File: config.mk
export PLATFORM = asap7
export DESIGN_NAME = reg_file_sb
export DESIGN_NICKNAME = d
export VERILOG_FILES = /design/src/rtl/reg_file_sb.sv
export SDC_FILE = /design/constraint.sdc
export NUM_CORES = 1
export LEC_CHECK = 0
export BUFFER_PORTS_ARGS = -buffer_cell BUFx2_ASAP7_75t_R
export CAP_MARGIN = 5
export CORE_MARGIN = 1.5
export CORE_UTILIZATION = 65
export CORNER = TC
export DETAILED_ROUTE_END_ITERATION = 8
export GPL_TIMING_DRIVEN = 0
export PLACE_DENSITY = 0.89
export REMOVE_ABC_BUFFERS = 1
export SYNTH_ARGS = -nofsm -noshare
export SYNTH_HDL_FRONTEND = slang
export SYNTH_SLANG_ARGS = --single-unit
File: constraint.sdc
# times in ps, capacitances in fF
create_clock -name clk -period 470 [get_ports clk]
set_input_delay 47 -clock clk [delete_from_list [all_inputs] [get_ports clk]]
set_output_delay 47 -clock clk [all_outputs]
set_load 5 [all_outputs]
File: src/rtl/reg_file_sb.sv
// Parametrised register file with registered multi-port reads,
// write-through bypass and a per-register pending-write scoreboard.
module reg_file_sb #(
   parameter int DATA_W   = 8,
   parameter int ADDR_W   = 3,
   parameter int NUM_RD   = 2,
   parameter bit ZERO_REG = 1'b0
) (
   input  logic                     clk,
   input  logic                     rst_n,
   input  logic                     reg_write,
   input  logic [ADDR_W-1:0]        write_addr,
   input  logic [DATA_W-1:0]        write_data,
   input  logic                     reserve_en,
   input  logic [ADDR_W-1:0]        reserve_addr,
   input  logic [NUM_RD-1:0]        read_en,
   input  logic [NUM_RD*ADDR_W-1:0] read_addr,
   output logic [NUM_RD*DATA_W-1:0] read_data,
   output logic [NUM_RD-1:0]        read_busy,
   output logic [2**ADDR_W-1:0]     busy_vec
);

   localparam int DEPTH = 2**ADDR_W;

   logic [DATA_W-1:0]        r_regs [DEPTH];
   logic [DEPTH-1:0]         r_busy;
   logic [NUM_RD*DATA_W-1:0] r_rd_data;
   logic [NUM_RD-1:0]        r_rd_busy;
   logic [DEPTH-1:0]         w_busy_nxt;
   logic                     w_wr_ok;
   logic                     w_rsv_ok;

   assign w_wr_ok  = reg_write &
                     ~(ZERO_REG & (write_addr == '0));
   assign w_rsv_ok = reserve_en &
                     ~(ZERO_REG & (reserve_addr == '0));

   // A new reservation outranks a completing write to the same register
   always_comb begin
      w_busy_nxt = r_busy;
      for (int r = 0; r < DEPTH; r++) begin
         if (w_rsv_ok && reserve_addr == ADDR_W'(r))
            w_busy_nxt[r] = 1'b1;
         else if (w_wr_ok && write_addr == ADDR_W'(r))
            w_busy_nxt[r] = 1'b0;
      end
   end

   always_ff @(posedge clk or negedge rst_n) begin
      if (!rst_n) begin
         for (int r = 0; r < DEPTH; r++)
            r_regs[r] <= '0;
         r_busy <= '0;
      end else begin
         if (w_wr_ok)
            r_regs[write_addr] <= write_data;
         r_busy <= w_busy_nxt;
      end
   end

   always_ff @(posedge clk or negedge rst_n) begin
      if (!rst_n) begin
         r_rd_data <= '0;
         r_rd_busy <= '0;
      end else begin
         for (int i = 0; i < NUM_RD; i++) begin
            if (read_en[i]) begin
               if (ZERO_REG &&
                   read_addr[i*ADDR_W +: ADDR_W] == '0) begin
                  r_rd_data[i*DATA_W +: DATA_W] <= '0;
                  r_rd_busy[i] <= 1'b0;
               end else begin
                  if (w_wr_ok && write_addr ==
                      read_addr[i*ADDR_W +: ADDR_W])
                     r_rd_data[i*DATA_W +: DATA_W] <= write_data;
                  else
                     r_rd_data[i*DATA_W +: DATA_W] <=
                        r_regs[read_addr[i*ADDR_W +: ADDR_W]];
                  r_rd_busy[i] <=
                     w_busy_nxt[read_addr[i*ADDR_W +: ADDR_W]];
               end
            end
         end
      end
   end

   assign read_data = r_rd_data;
   assign read_busy = r_rd_busy;
   assign busy_vec  = r_busy;

endmodule

==> impl_metrics.env, run 1 <==
export IMPL_grtUsageTotal_pct=10.6
export IMPL_worstHoldStart="reserve_addr[0]"
export IMPL_synth_avg_cell_area_um2=0.134
export IMPL_critPathCaptureType="register"
export IMPL_postSynthCellCount=654
export IMPL_power_density_mw_per_mm2=7020
export IMPL_final_cell_mix="NAND2x1 (127), DFFASRHQNx1 (90), TIEHIx1 (90)"
export IMPL_wirelength_um=1840
export IMPL_power_share_clock_pct=20.2
export IMPL_dr_pass1_iters=4
export IMPL_layout_nets=784
export IMPL_insertion_delay_ps=67
export IMPL_ant_nets=0
export IMPL_total_power_uw=675
export IMPL_portBuffers=51
export IMPL_first_iter_violations=248
export IMPL_dp_cells=827
export IMPL_syn_cell_area_um2=87.5
export IMPL_cts_sinks=90
export IMPL_ys_flop_type="DFFASRHQNx1"
export IMPL_wl_m2_um=570
export IMPL_start_kind="input pin"
export IMPL_p_seq_share_pct=43.6
export IMPL_period_minus_slack_ps=324
export IMPL_hold_viol_final=0
export IMPL_p_leak_nw=61.4
export IMPL_dieArea_um2=213
export IMPL_grt_pass1_vias=5708
export IMPL_m3_length_um=964
export IMPL_yosys_area_top_type="DFFASRHQNx1"
export IMPL_utilization_pct=73.4
export IMPL_layout_cells_non_filler=847
export IMPL_tightestPinTransition_ps=268
export IMPL_ys_types=31
export IMPL_cts_root_buffer="BUFx4"
export IMPL_rsz0062_at_grt="no"
export IMPL_grt_ovfl_total=0
export IMPL_diodes=0
export IMPL_use_m4_pct=2.14
export IMPL_netlist_top_cells_area="DFFASRHQNx1 (39%), NAND2x1 (13%), OA211x2 (8.5%)"
export IMPL_wire_per_inst_um=2.17
export IMPL_fmaxAchievable_mhz=3090
export IMPL_drive_above_1_share_pct=35.4
export IMPL_startpoint="read_addr[0]"
export IMPL_num_rows=42
export IMPL_numCtsBuffers=9
export IMPL_coreArea_um2=131
export IMPL_ir_drop_mv=2.82
export IMPL_clk_pin_slew_ps=29
export IMPL_worstPathMaxFanout=56
export IMPL_setup_viol=0
export IMPL_slew_headroom_pct=16.4
export IMPL_cts_tree="done"
export IMPL_initial_core_util_pct=66.8
export IMPL_period_share_pct=68.9
export IMPL_grt_busiest_layer="M2"
export IMPL_m3_usage_pct=22.8
export IMPL_synth_async_reset_ratio_pct=100
export IMPL_dp_hpwl_um=1240
export IMPL_skew_ps=5.16
export IMPL_final_setup_tns_ps=0
export IMPL_power_internal_uw=435
export IMPL_yosysWarnings=1
export IMPL_timing_rr_start="r_regs[33]"
export IMPL_grt_max_degree=57
export IMPL_drcViolationCount=0
export IMPL_grt_util_m2_pct=23.4
export IMPL_path_class="in2reg"
export IMPL_die_h_um=14.6
export IMPL_slew_violations=0
export IMPL_combPwrFrac_pct=36.2
export IMPL_crit_required_ps=531
export IMPL_final_common_cell="NAND2x1"
export IMPL_place_congestion=0.566
export IMPL_grt_pass1_wl_um=2890
export IMPL_switching_share_pct=35.6
export IMPL_fp_dieW_um=14.6
export IMPL_fillers=659
export IMPL_ys_seq_elements=90
export IMPL_hold_class="in2reg"
export IMPL_m4WireLength_um=235
export IMPL_cap_violations=0
export IMPL_ios=52
export IMPL_syn2layout_area_growth_pct=9.90
export IMPL_arrival_ps=385
export IMPL_vias_per_cell=7.48
export IMPL_h_tree_depth=3
export IMPL_status="finished clean"
export IMPL_cts_buffer_depth=2
export IMPL_yosysTopAreaCellShare_pct=39.0
export IMPL_ys_seq_area_share_pct=39.0
export IMPL_switchingPower_uw=240
export IMPL_vias=6334
[worst max-delay path: stages]
cell     delay (ps)
BUFx2            91
INVx1            72
OA211x2          63
OR3x1            30
AND3x1           20
OA31x2           24
[registers in the layout, summed over array words and instances, names as in the netlist]
signal	flops
read_data	16
busy_vec	8
read_busy	2
r_regs	64
[cell families (layout without fill, tap and decap cells)]
kind of cell,count (synthesis),count (layout),share of synthesized area (%)
buffers and inverters,130,150,8.85
XOR/XNOR,6,6,1.10
AND/OR/NAND/NOR,233,233,23.7
AO/OA/AOI/OAI,194,194,27.3
other,1,90,0.0500
flip-flops,90,90,39.0
[synth_stat cells, types with 2 or more instances]
| cell type | count |
|---|---|
| NAND2x1 | 127 |
| DFFASRHQNx1 | 90 |
| INVx1 | 75 |
| OA211x2 | 64 |
| OA21x2 | 60 |
| BUFx2 | 38 |
| AO21x1 | 30 |
| NOR2x1 | 23 |
| OR3x1 | 22 |
| OA31x2 | 21 |
| AND2x2 | 19 |
| OR2x2 | 16 |
| BUFx3 | 11 |
| AND3x1 | 10 |
| AND4x1 | 10 |
| XOR2x2 | 6 |
| AO221x1 | 5 |
| BUFx6f | 4 |
| OR4x1 | 4 |
| AO31x2 | 3 |
| AO32x1 | 3 |
| AO211x2 | 2 |
| AO33x2 | 2 |
| NOR3x1 | 2 |
[power groups by stage]
stage	logic (mW)	registers [mW]	clock network, mW
after floorplan	0.188	0.296	0
after global placement	0.235	0.299	0
after detailed placement	0.242	0.300	0
after CTS	0.243	0.294	0.137
after global routing	0.255	0.297	0.144
final	0.244	0.294	0.136
[what timing repair did]
action / CTS / global route
setup buffers: 0 / 0
hold buffers: 3 / 1
hold endpoints to repair: 40 / 1
resized for setup: 0 / 0
[final cells by class]
type	count	area (um2)	share of cell area, %
Multi-Input combinational cell	433	45.6	47.4
Sequential cell	90	34.1	35.5
Timing Repair Buffer	57	4.90	5.09
Tie cell	90	3.94	4.09
Inverter	77	3.43	3.56
Tap cell	84	2.45	2.55
Clock buffer	11	1.30	1.35
Clock inverter	5	0.437	0.455
[routing by layer]
metal | part of all wire, % | vias to the layer above
M2 | 31 | 3440
M7 | 0 | -
M1 | - | 2326
M5 | 3.5 | 0
M3 | 53 | 511
M4 | 13 | 57
M6 | 0 | 0
[through the flow]
| stage | worst slack (ps) | cell area (um2) | hold slack [ps] |
|---|---|---|---|
| final | 146 | 96.2 | 10.8 |
| after global routing | 144 | 96.2 | 7.22 |
| after CTS | 164 | 96.1 | 1.70 |
| after detailed placement | 94.2 | 94.1 | 41.2 |
| after global placement | 90.6 | 93.3 | 69.1 |
| after floorplan | 205 | 87.1 | 25.8 |
[final timing paths]
check	end	slack [ps]	cells after the start
min	busy_vec[5]	11	2
min reg2reg	read_data[8]	68	2
max	read_data[4]	146	6
max reg2reg	read_data[1]	246	5
min in group asynchronous	busy_vec[0]	19	4
max in group asynchronous	r_regs[18]	402	4
No activity file was read; power rests on OpenSTA's default activity.
==> inputs of run 2 (changes only) <==
--- a/config.mk
+++ b/config.mk
@@ -8,11 +8,11 @@
 export BUFFER_PORTS_ARGS = -buffer_cell BUFx2_ASAP7_75t_R
 export CAP_MARGIN = 5
 export CORE_MARGIN = 1.5
-export CORE_UTILIZATION = 65
+export CORE_UTILIZATION = 61
 export CORNER = TC
 export DETAILED_ROUTE_END_ITERATION = 8
 export GPL_TIMING_DRIVEN = 0
-export PLACE_DENSITY = 0.89
+export PLACE_DENSITY = 0.85
 export REMOVE_ABC_BUFFERS = 1
 export SYNTH_ARGS = -nofsm -noshare
 export SYNTH_HDL_FRONTEND = slang
==> constraint.sdc (replaced) <==
# times in ps, capacitances in fF
create_clock -name clk -period 300 [get_ports clk]
set_input_delay 30 -clock clk [delete_from_list [all_inputs] [get_ports clk]]
set_output_delay 30 -clock clk [all_outputs]
set_load 5 [all_outputs]
==> run 2 against run 1 <==
Effect of this change: non-clock buffer count grew 10; sequential share of layout area shrank 0.30 points; register-to-register slack lost 170 ps; combinational power grew 58%; setup slack lost 140 ps; cell count grew 1.3%; utilization shrank 3.4 points; total power grew 57%; global-route usage shrank 0.52 points; clock skew shrank 0.41 ps; largest power group unchanged.
==> impl_metrics.env, run 2 (synthesis results as in run 1) <==
export IMPL_status="finished clean"
export IMPL_slew_violations=0
export IMPL_num_rows=43
export IMPL_tightestPinTransition_ps=254
export IMPL_p_leak_nw=62.1
export IMPL_portBuffers=51
export IMPL_grt_pass1_wl_um=2930
export IMPL_worstPathMaxFanout=56
export IMPL_wirelength_um=1880
export IMPL_coreArea_um2=139
export IMPL_critPathCaptureType="register"
export IMPL_timing_rr_start="r_regs[33]"
export IMPL_cpPeakStageDelay_ps=98
export IMPL_numCtsBuffers=9
export IMPL_final_cell_mix="NAND2x1 (127), DFFASRHQNx1 (90), TIEHIx1 (90)"
export IMPL_clk_pin_slew_ps=28
export IMPL_skew_ps=4.76
export IMPL_cts_sinks=90
export IMPL_drive_above_1_share_pct=36.3
export IMPL_cts_tree="done"
export IMPL_dp_hpwl_um=1250
export IMPL_fillers=727
export IMPL_layout_nets=794
export IMPL_start_kind="input pin"
export IMPL_grt_ovfl_total=0
export IMPL_grt_pass1_vias=5855
export IMPL_place_congestion=0.566
export IMPL_r2r_setup_slack_ps=74
export IMPL_grtUsageTotal_pct=10.1
export IMPL_ir_drop_mv=4.32
export IMPL_cts_root_buffer="BUFx4"
export IMPL_path_class="in2reg"
export IMPL_setup_viol=0
export IMPL_grt_max_degree=57
export IMPL_cap_violations=0
export IMPL_diodes=0
export IMPL_final_common_cell="NAND2x1"
export IMPL_wire_per_inst_um=2.19
export IMPL_syn2layout_area_growth_pct=10.8
export IMPL_initial_core_util_pct=63.2
export IMPL_hold_class="in2async"
export IMPL_slew_headroom_pct=20.6
export IMPL_cp_top_family="buffers and inverters"
export IMPL_arrival_ps=356
export IMPL_layout_cells_non_filler=858
export IMPL_cp_num_buf_inv=2
export IMPL_largest_register="r_regs"
export IMPL_insertion_delay_ps=66
export IMPL_multi_input_area_um2=45.6
export IMPL_dp_cells=829
export IMPL_dieArea_um2=224
export IMPL_crit_required_ps=359
export IMPL_fmaxAchievable_mhz=3360
export IMPL_fp_dieW_um=15.0
export IMPL_ant_nets=0
export IMPL_hold_viol_final=0
export IMPL_startpoint="read_addr[0]"
export IMPL_vias=6560
export IMPL_rsz0062_at_grt="no"
export IMPL_period_minus_slack_ps=298
export IMPL_drcViolationCount=0
export IMPL_cts_buffer_depth=2
export IMPL_first_iter_violations=219
export IMPL_h_tree_depth=3
export IMPL_period_share_pct=99.2
export IMPL_power_density_mw_per_mm2=10900
export IMPL_seq_area_um2=34.1
export IMPL_slowest_stage="BUFx2"
export IMPL_largest_register_ffs=64
export IMPL_dr_pass1_iters=4
export IMPL_ios=52
export IMPL_postCtsSetupBuffers=0
export IMPL_total_power_mw=1.06
export IMPL_die_h_um=15.0
export IMPL_vias_per_cell=7.65
export IMPL_path_cells="BUFx2, INVx1, OA211x2, OR3x1, AND3x1, OA31x2"
export IMPL_whs_ps=4.55
run 2: cell types whose count changed in the layout (fill, tap and decap cells not counted), sizes merged:
cell,delta
BUF,+11
INV,-2
run 2: worst paths after layout:
check                          endpoint  depth (start not counted)
min in group clk            busy_vec[6]                          3
max                        read_data[2]                          6
max in group asynchronous    r_regs[50]                          5
min                         busy_vec[0]                          4
max reg2reg                read_data[1]                          5
min reg2reg                read_data[8]                          2
run 2: per-layer routing:
layer	wire, um	track usage (%)	part of all wire (%)	vias to the layer above
M1	-	-	-	2345
M2	596	22.2	32	3559
M3	953	21.2	51	563
M7	0	0	0	-
M4	238	1.88	13	93
M6	0	0	0	0
M5	90	4.00	4.8	0
run 2: cell type report:
type,instances,area share (%)
clock buffer,12,1.52
clock inverter,3,0.271
inverter,77,3.55
multi-input combinational,433,47.0
sequential,90,35.2
tap,86,2.59
tie,90,4.06
timing repair buffer,67,5.82
run 2: where the power goes:
part	switching, mW	total, mW	leakage [nW]	internal, mW
Combinational	0.191	0.385	43.5	0.194
Sequential	0.0605	0.461	16.5	0.401
Clock	0.120	0.215	2.17	0.0953
Total	0.371	1.06	62.1	0.690
run 2: tightest hold or removal path, cell delays in order:
cell    delay [ps]
BUFx2           14
BUFx3           15
BUFx2           18
BUFx24          27
run 2: what timing repair did:
action                                  CTS  global route
endpoints found under the setup margin    0             2
resized for setup                         0             2
hold buffers                             12             2
hold endpoints to repair                 95             5
run 2: per-stage QoR:
stage / setup WS [ps] / TNS, ps / cell area, um2 / utilization (%)
2_1_floorplan: 52.1 / 0 / 87.1 / -
3_3_place_gp: -60.6 / -889 / 93.3 / 67.3
3_5_place_dp: -62.0 / -912 / 94.2 / 68.0
4_1_cts: 7.41 / 0 / 96.8 / 69.9
5_1_grt: 4.37 / 0 / 97.0 / 70.0
6_report: 2.42 / 0 / 97.0 / 70.0
==> inputs of run 3 (changes only) <==
--- a/config.mk
+++ b/config.mk
@@ -10,6 +10,7 @@
 export CORE_MARGIN = 1.5
 export CORE_UTILIZATION = 61
 export CORNER = TC
+export CTS_BUF_LIST = BUFx4_ASAP7_75t_R BUFx8_ASAP7_75t_R BUFx16f_ASAP7_75t_R
 export DETAILED_ROUTE_END_ITERATION = 8
 export GPL_TIMING_DRIVEN = 0
 export PLACE_DENSITY = 0.85
==> constraint.sdc (replaced) <==
# times in ps, capacitances in fF
create_clock -name clk -period 294 [get_ports clk]
set_input_delay 29.4 -clock clk [delete_from_list [all_inputs] [get_ports clk]]
set_output_delay 29.4 -clock clk [all_outputs]
set_load 5 [all_outputs]
==> run 3 against run 2 <==
Effect of this change: the flow now finishes with violations (setup timing); count of clock-buffer cells in the layout down 1; register-to-register slack worse by 4 ps; clock skew up 0.27 ps; global-route usage about the same; non-clock buffer count unchanged; first-iteration DRC count unchanged; setup slack worse by 12 ps; largest cell class unchanged.
==> impl_metrics.env, run 3 (synthesis results as in run 1) <==
export IMPL_slew_headroom_pct=18.4
export IMPL_worstPathMaxFanout=56
export IMPL_diodes=0
export IMPL_syn2layout_area_growth_pct=10.7
export IMPL_insertion_delay_ps=67
export IMPL_period_minus_slack_ps=303
export IMPL_first_iter_violations=219
export IMPL_finalWorstSetupSlack_ps=-9.41
export IMPL_path_cells="BUFx2, INVx1, OA211x2, OR3x1, AND3x1, OA31x2"
export IMPL_setup_viol=3
export IMPL_fmaxAchievable_mhz=3300
export IMPL_fillers=730
export IMPL_vias_per_cell=7.62
export IMPL_wl_m2_um=592
export IMPL_skew_ps=5.03
export IMPL_arrival_ps=362
export IMPL_grtUsageTotal_pct=10.1
export IMPL_critPathCaptureType="register"
export IMPL_dr_pass1_iters=4
export IMPL_clk_pin_slew_ps=28
export IMPL_layout_nets=794
export IMPL_hold_class="in2async"
export IMPL_ir_drop_mv=4.41
export IMPL_crit_required_ps=352
export IMPL_slew_violations=0
export IMPL_grt_pass1_vias=5865
export IMPL_grt_max_degree=57
export IMPL_cts_buffer_depth=2
export IMPL_largest_register="r_regs"
export IMPL_grt_pass1_wl_um=2930
export IMPL_numCtsBuffers=9
export IMPL_seq_area_um2=34.1
export IMPL_vias=6541
export IMPL_m3_length_um=953
export IMPL_ios=52
export IMPL_p_leak_nw=61.9
export IMPL_tightestPinTransition_ps=261
export IMPL_portBuffers=51
export IMPL_start_kind="input pin"
export IMPL_coreArea_um2=139
export IMPL_path_class="in2reg"
export IMPL_largest_register_ffs=64
export IMPL_cts_root_buffer="BUFx4"
export IMPL_cts_tree="done"
export IMPL_total_power_mw=1.07
export IMPL_h_tree_depth=3
export IMPL_power_density_mw_per_mm2=11100
export IMPL_grt_ovfl_total=0
export IMPL_fp_dieW_um=15.0
export IMPL_wire_per_inst_um=2.19
export IMPL_cpPeakStageDelay_ps=95
export IMPL_violations="setup timing"
export IMPL_final_common_cell="NAND2x1"
export IMPL_wirelength_um=1880
export IMPL_drive_above_1_share_pct=36.3
export IMPL_multi_input_area_um2=45.6
export IMPL_final_cell_mix="NAND2x1 (127), DFFASRHQNx1 (90), TIEHIx1 (90)"
export IMPL_period_share_pct=103
export IMPL_dp_hpwl_um=1250
export IMPL_place_congestion=0.566
export IMPL_slowest_stage="BUFx2"
export IMPL_initial_core_util_pct=63.2
export IMPL_utilization_pct=69.9
export IMPL_whs_ps=3.53
export IMPL_m4WireLength_um=237
export IMPL_cts_sinks=90
export IMPL_status="finished, violations left"
export IMPL_cap_violations=0
export IMPL_die_h_um=15.0
export IMPL_hold_viol_final=0
export IMPL_final_setup_tns_ps=-26.1
export IMPL_drcViolationCount=0
export IMPL_dieArea_um2=224
export IMPL_ant_nets=0
export IMPL_num_rows=43
==> run 3: cell types whose count changed in the layout (fill, tap and decap cells not counted) <==
cell / previous run / this run
BUFx10: 1 / 0
INVx2: 2 / 3
==> run 3: cell type report <==
class | count | share of cell area (%)
clock inverter | 4 | 0.331
multi-input combinational | 433 | 47.1
tie | 90 | 4.07
sequential | 90 | 35.2
inverter | 77 | 3.55
tap | 86 | 2.59
timing repair buffer | 67 | 5.83
clock buffer | 11 | 1.31
==> run 3: worst paths after layout <==
kind                         startpoint      endpoint  slack (ps)  cells after the start
setup / recovery           read_addr[0]  read_data[2]          -9                      6
hold / removal                    rst_n   busy_vec[0]           4                      4
setup reg to reg             r_regs[33]  read_data[1]          70                      5
hold reg to reg            read_data[8]  read_data[8]          68                      2
max in group asynchronous         rst_n    r_regs[50]         218                      5
min in group clk              reg_write    r_regs[13]          11                      3
==> run 3: per-layer routing <==
metal | vias up | global-route usage, % | part of all wire (%)
M4 | 91 | 1.88 | 13
M2 | 3550 | 22.2 | 32
M7 | - | 0 | 0
M6 | 0 | 0 | 0
M5 | 0 | 4.00 | 4.9
M3 | 555 | 21.2 | 51
M1 | 2345 | - | -
==> run 3: report_power, final <==
| group | total [mW] | switching (mW) | internal (mW) | leakage (nW) |
|---|---|---|---|---|
| Combinational | 0.393 | 0.195 | 0.198 | 43.5 |
| Sequential | 0.470 | 0.0617 | 0.409 | 16.5 |
| Clock | 0.206 | 0.123 | 0.0840 | 1.91 |
| Total | 1.07 | 0.379 | 0.691 | 61.9 |
==> run 3: metrics by stage <==
| step | area [um2] | instances | setup slack [ps] |
|---|---|---|---|
| after global placement | 93.3 | 827 | -66.0 |
| after detailed placement | 94.2 | 829 | -67.4 |
| after global routing | 96.8 | 858 | -1.03 |
| after CTS | 96.7 | 857 | 0.783 |
| final | 96.8 | 858 | -9.41 |
| after floorplan | 87.1 | 690 | 46.7 |
==> run 3: worst max-delay path: cells and delay by family <==
family          cells  cell delay (ps)
simple gates        2               50
buf+inv             2              166
compound gates      2               87
==> run 3: timing repair <==
action,CTS,global route
setup buffers,0,0
resized for setup,0,2
hold endpoints to repair,95,5
endpoints found under the setup margin,0,3
hold buffers,13,1
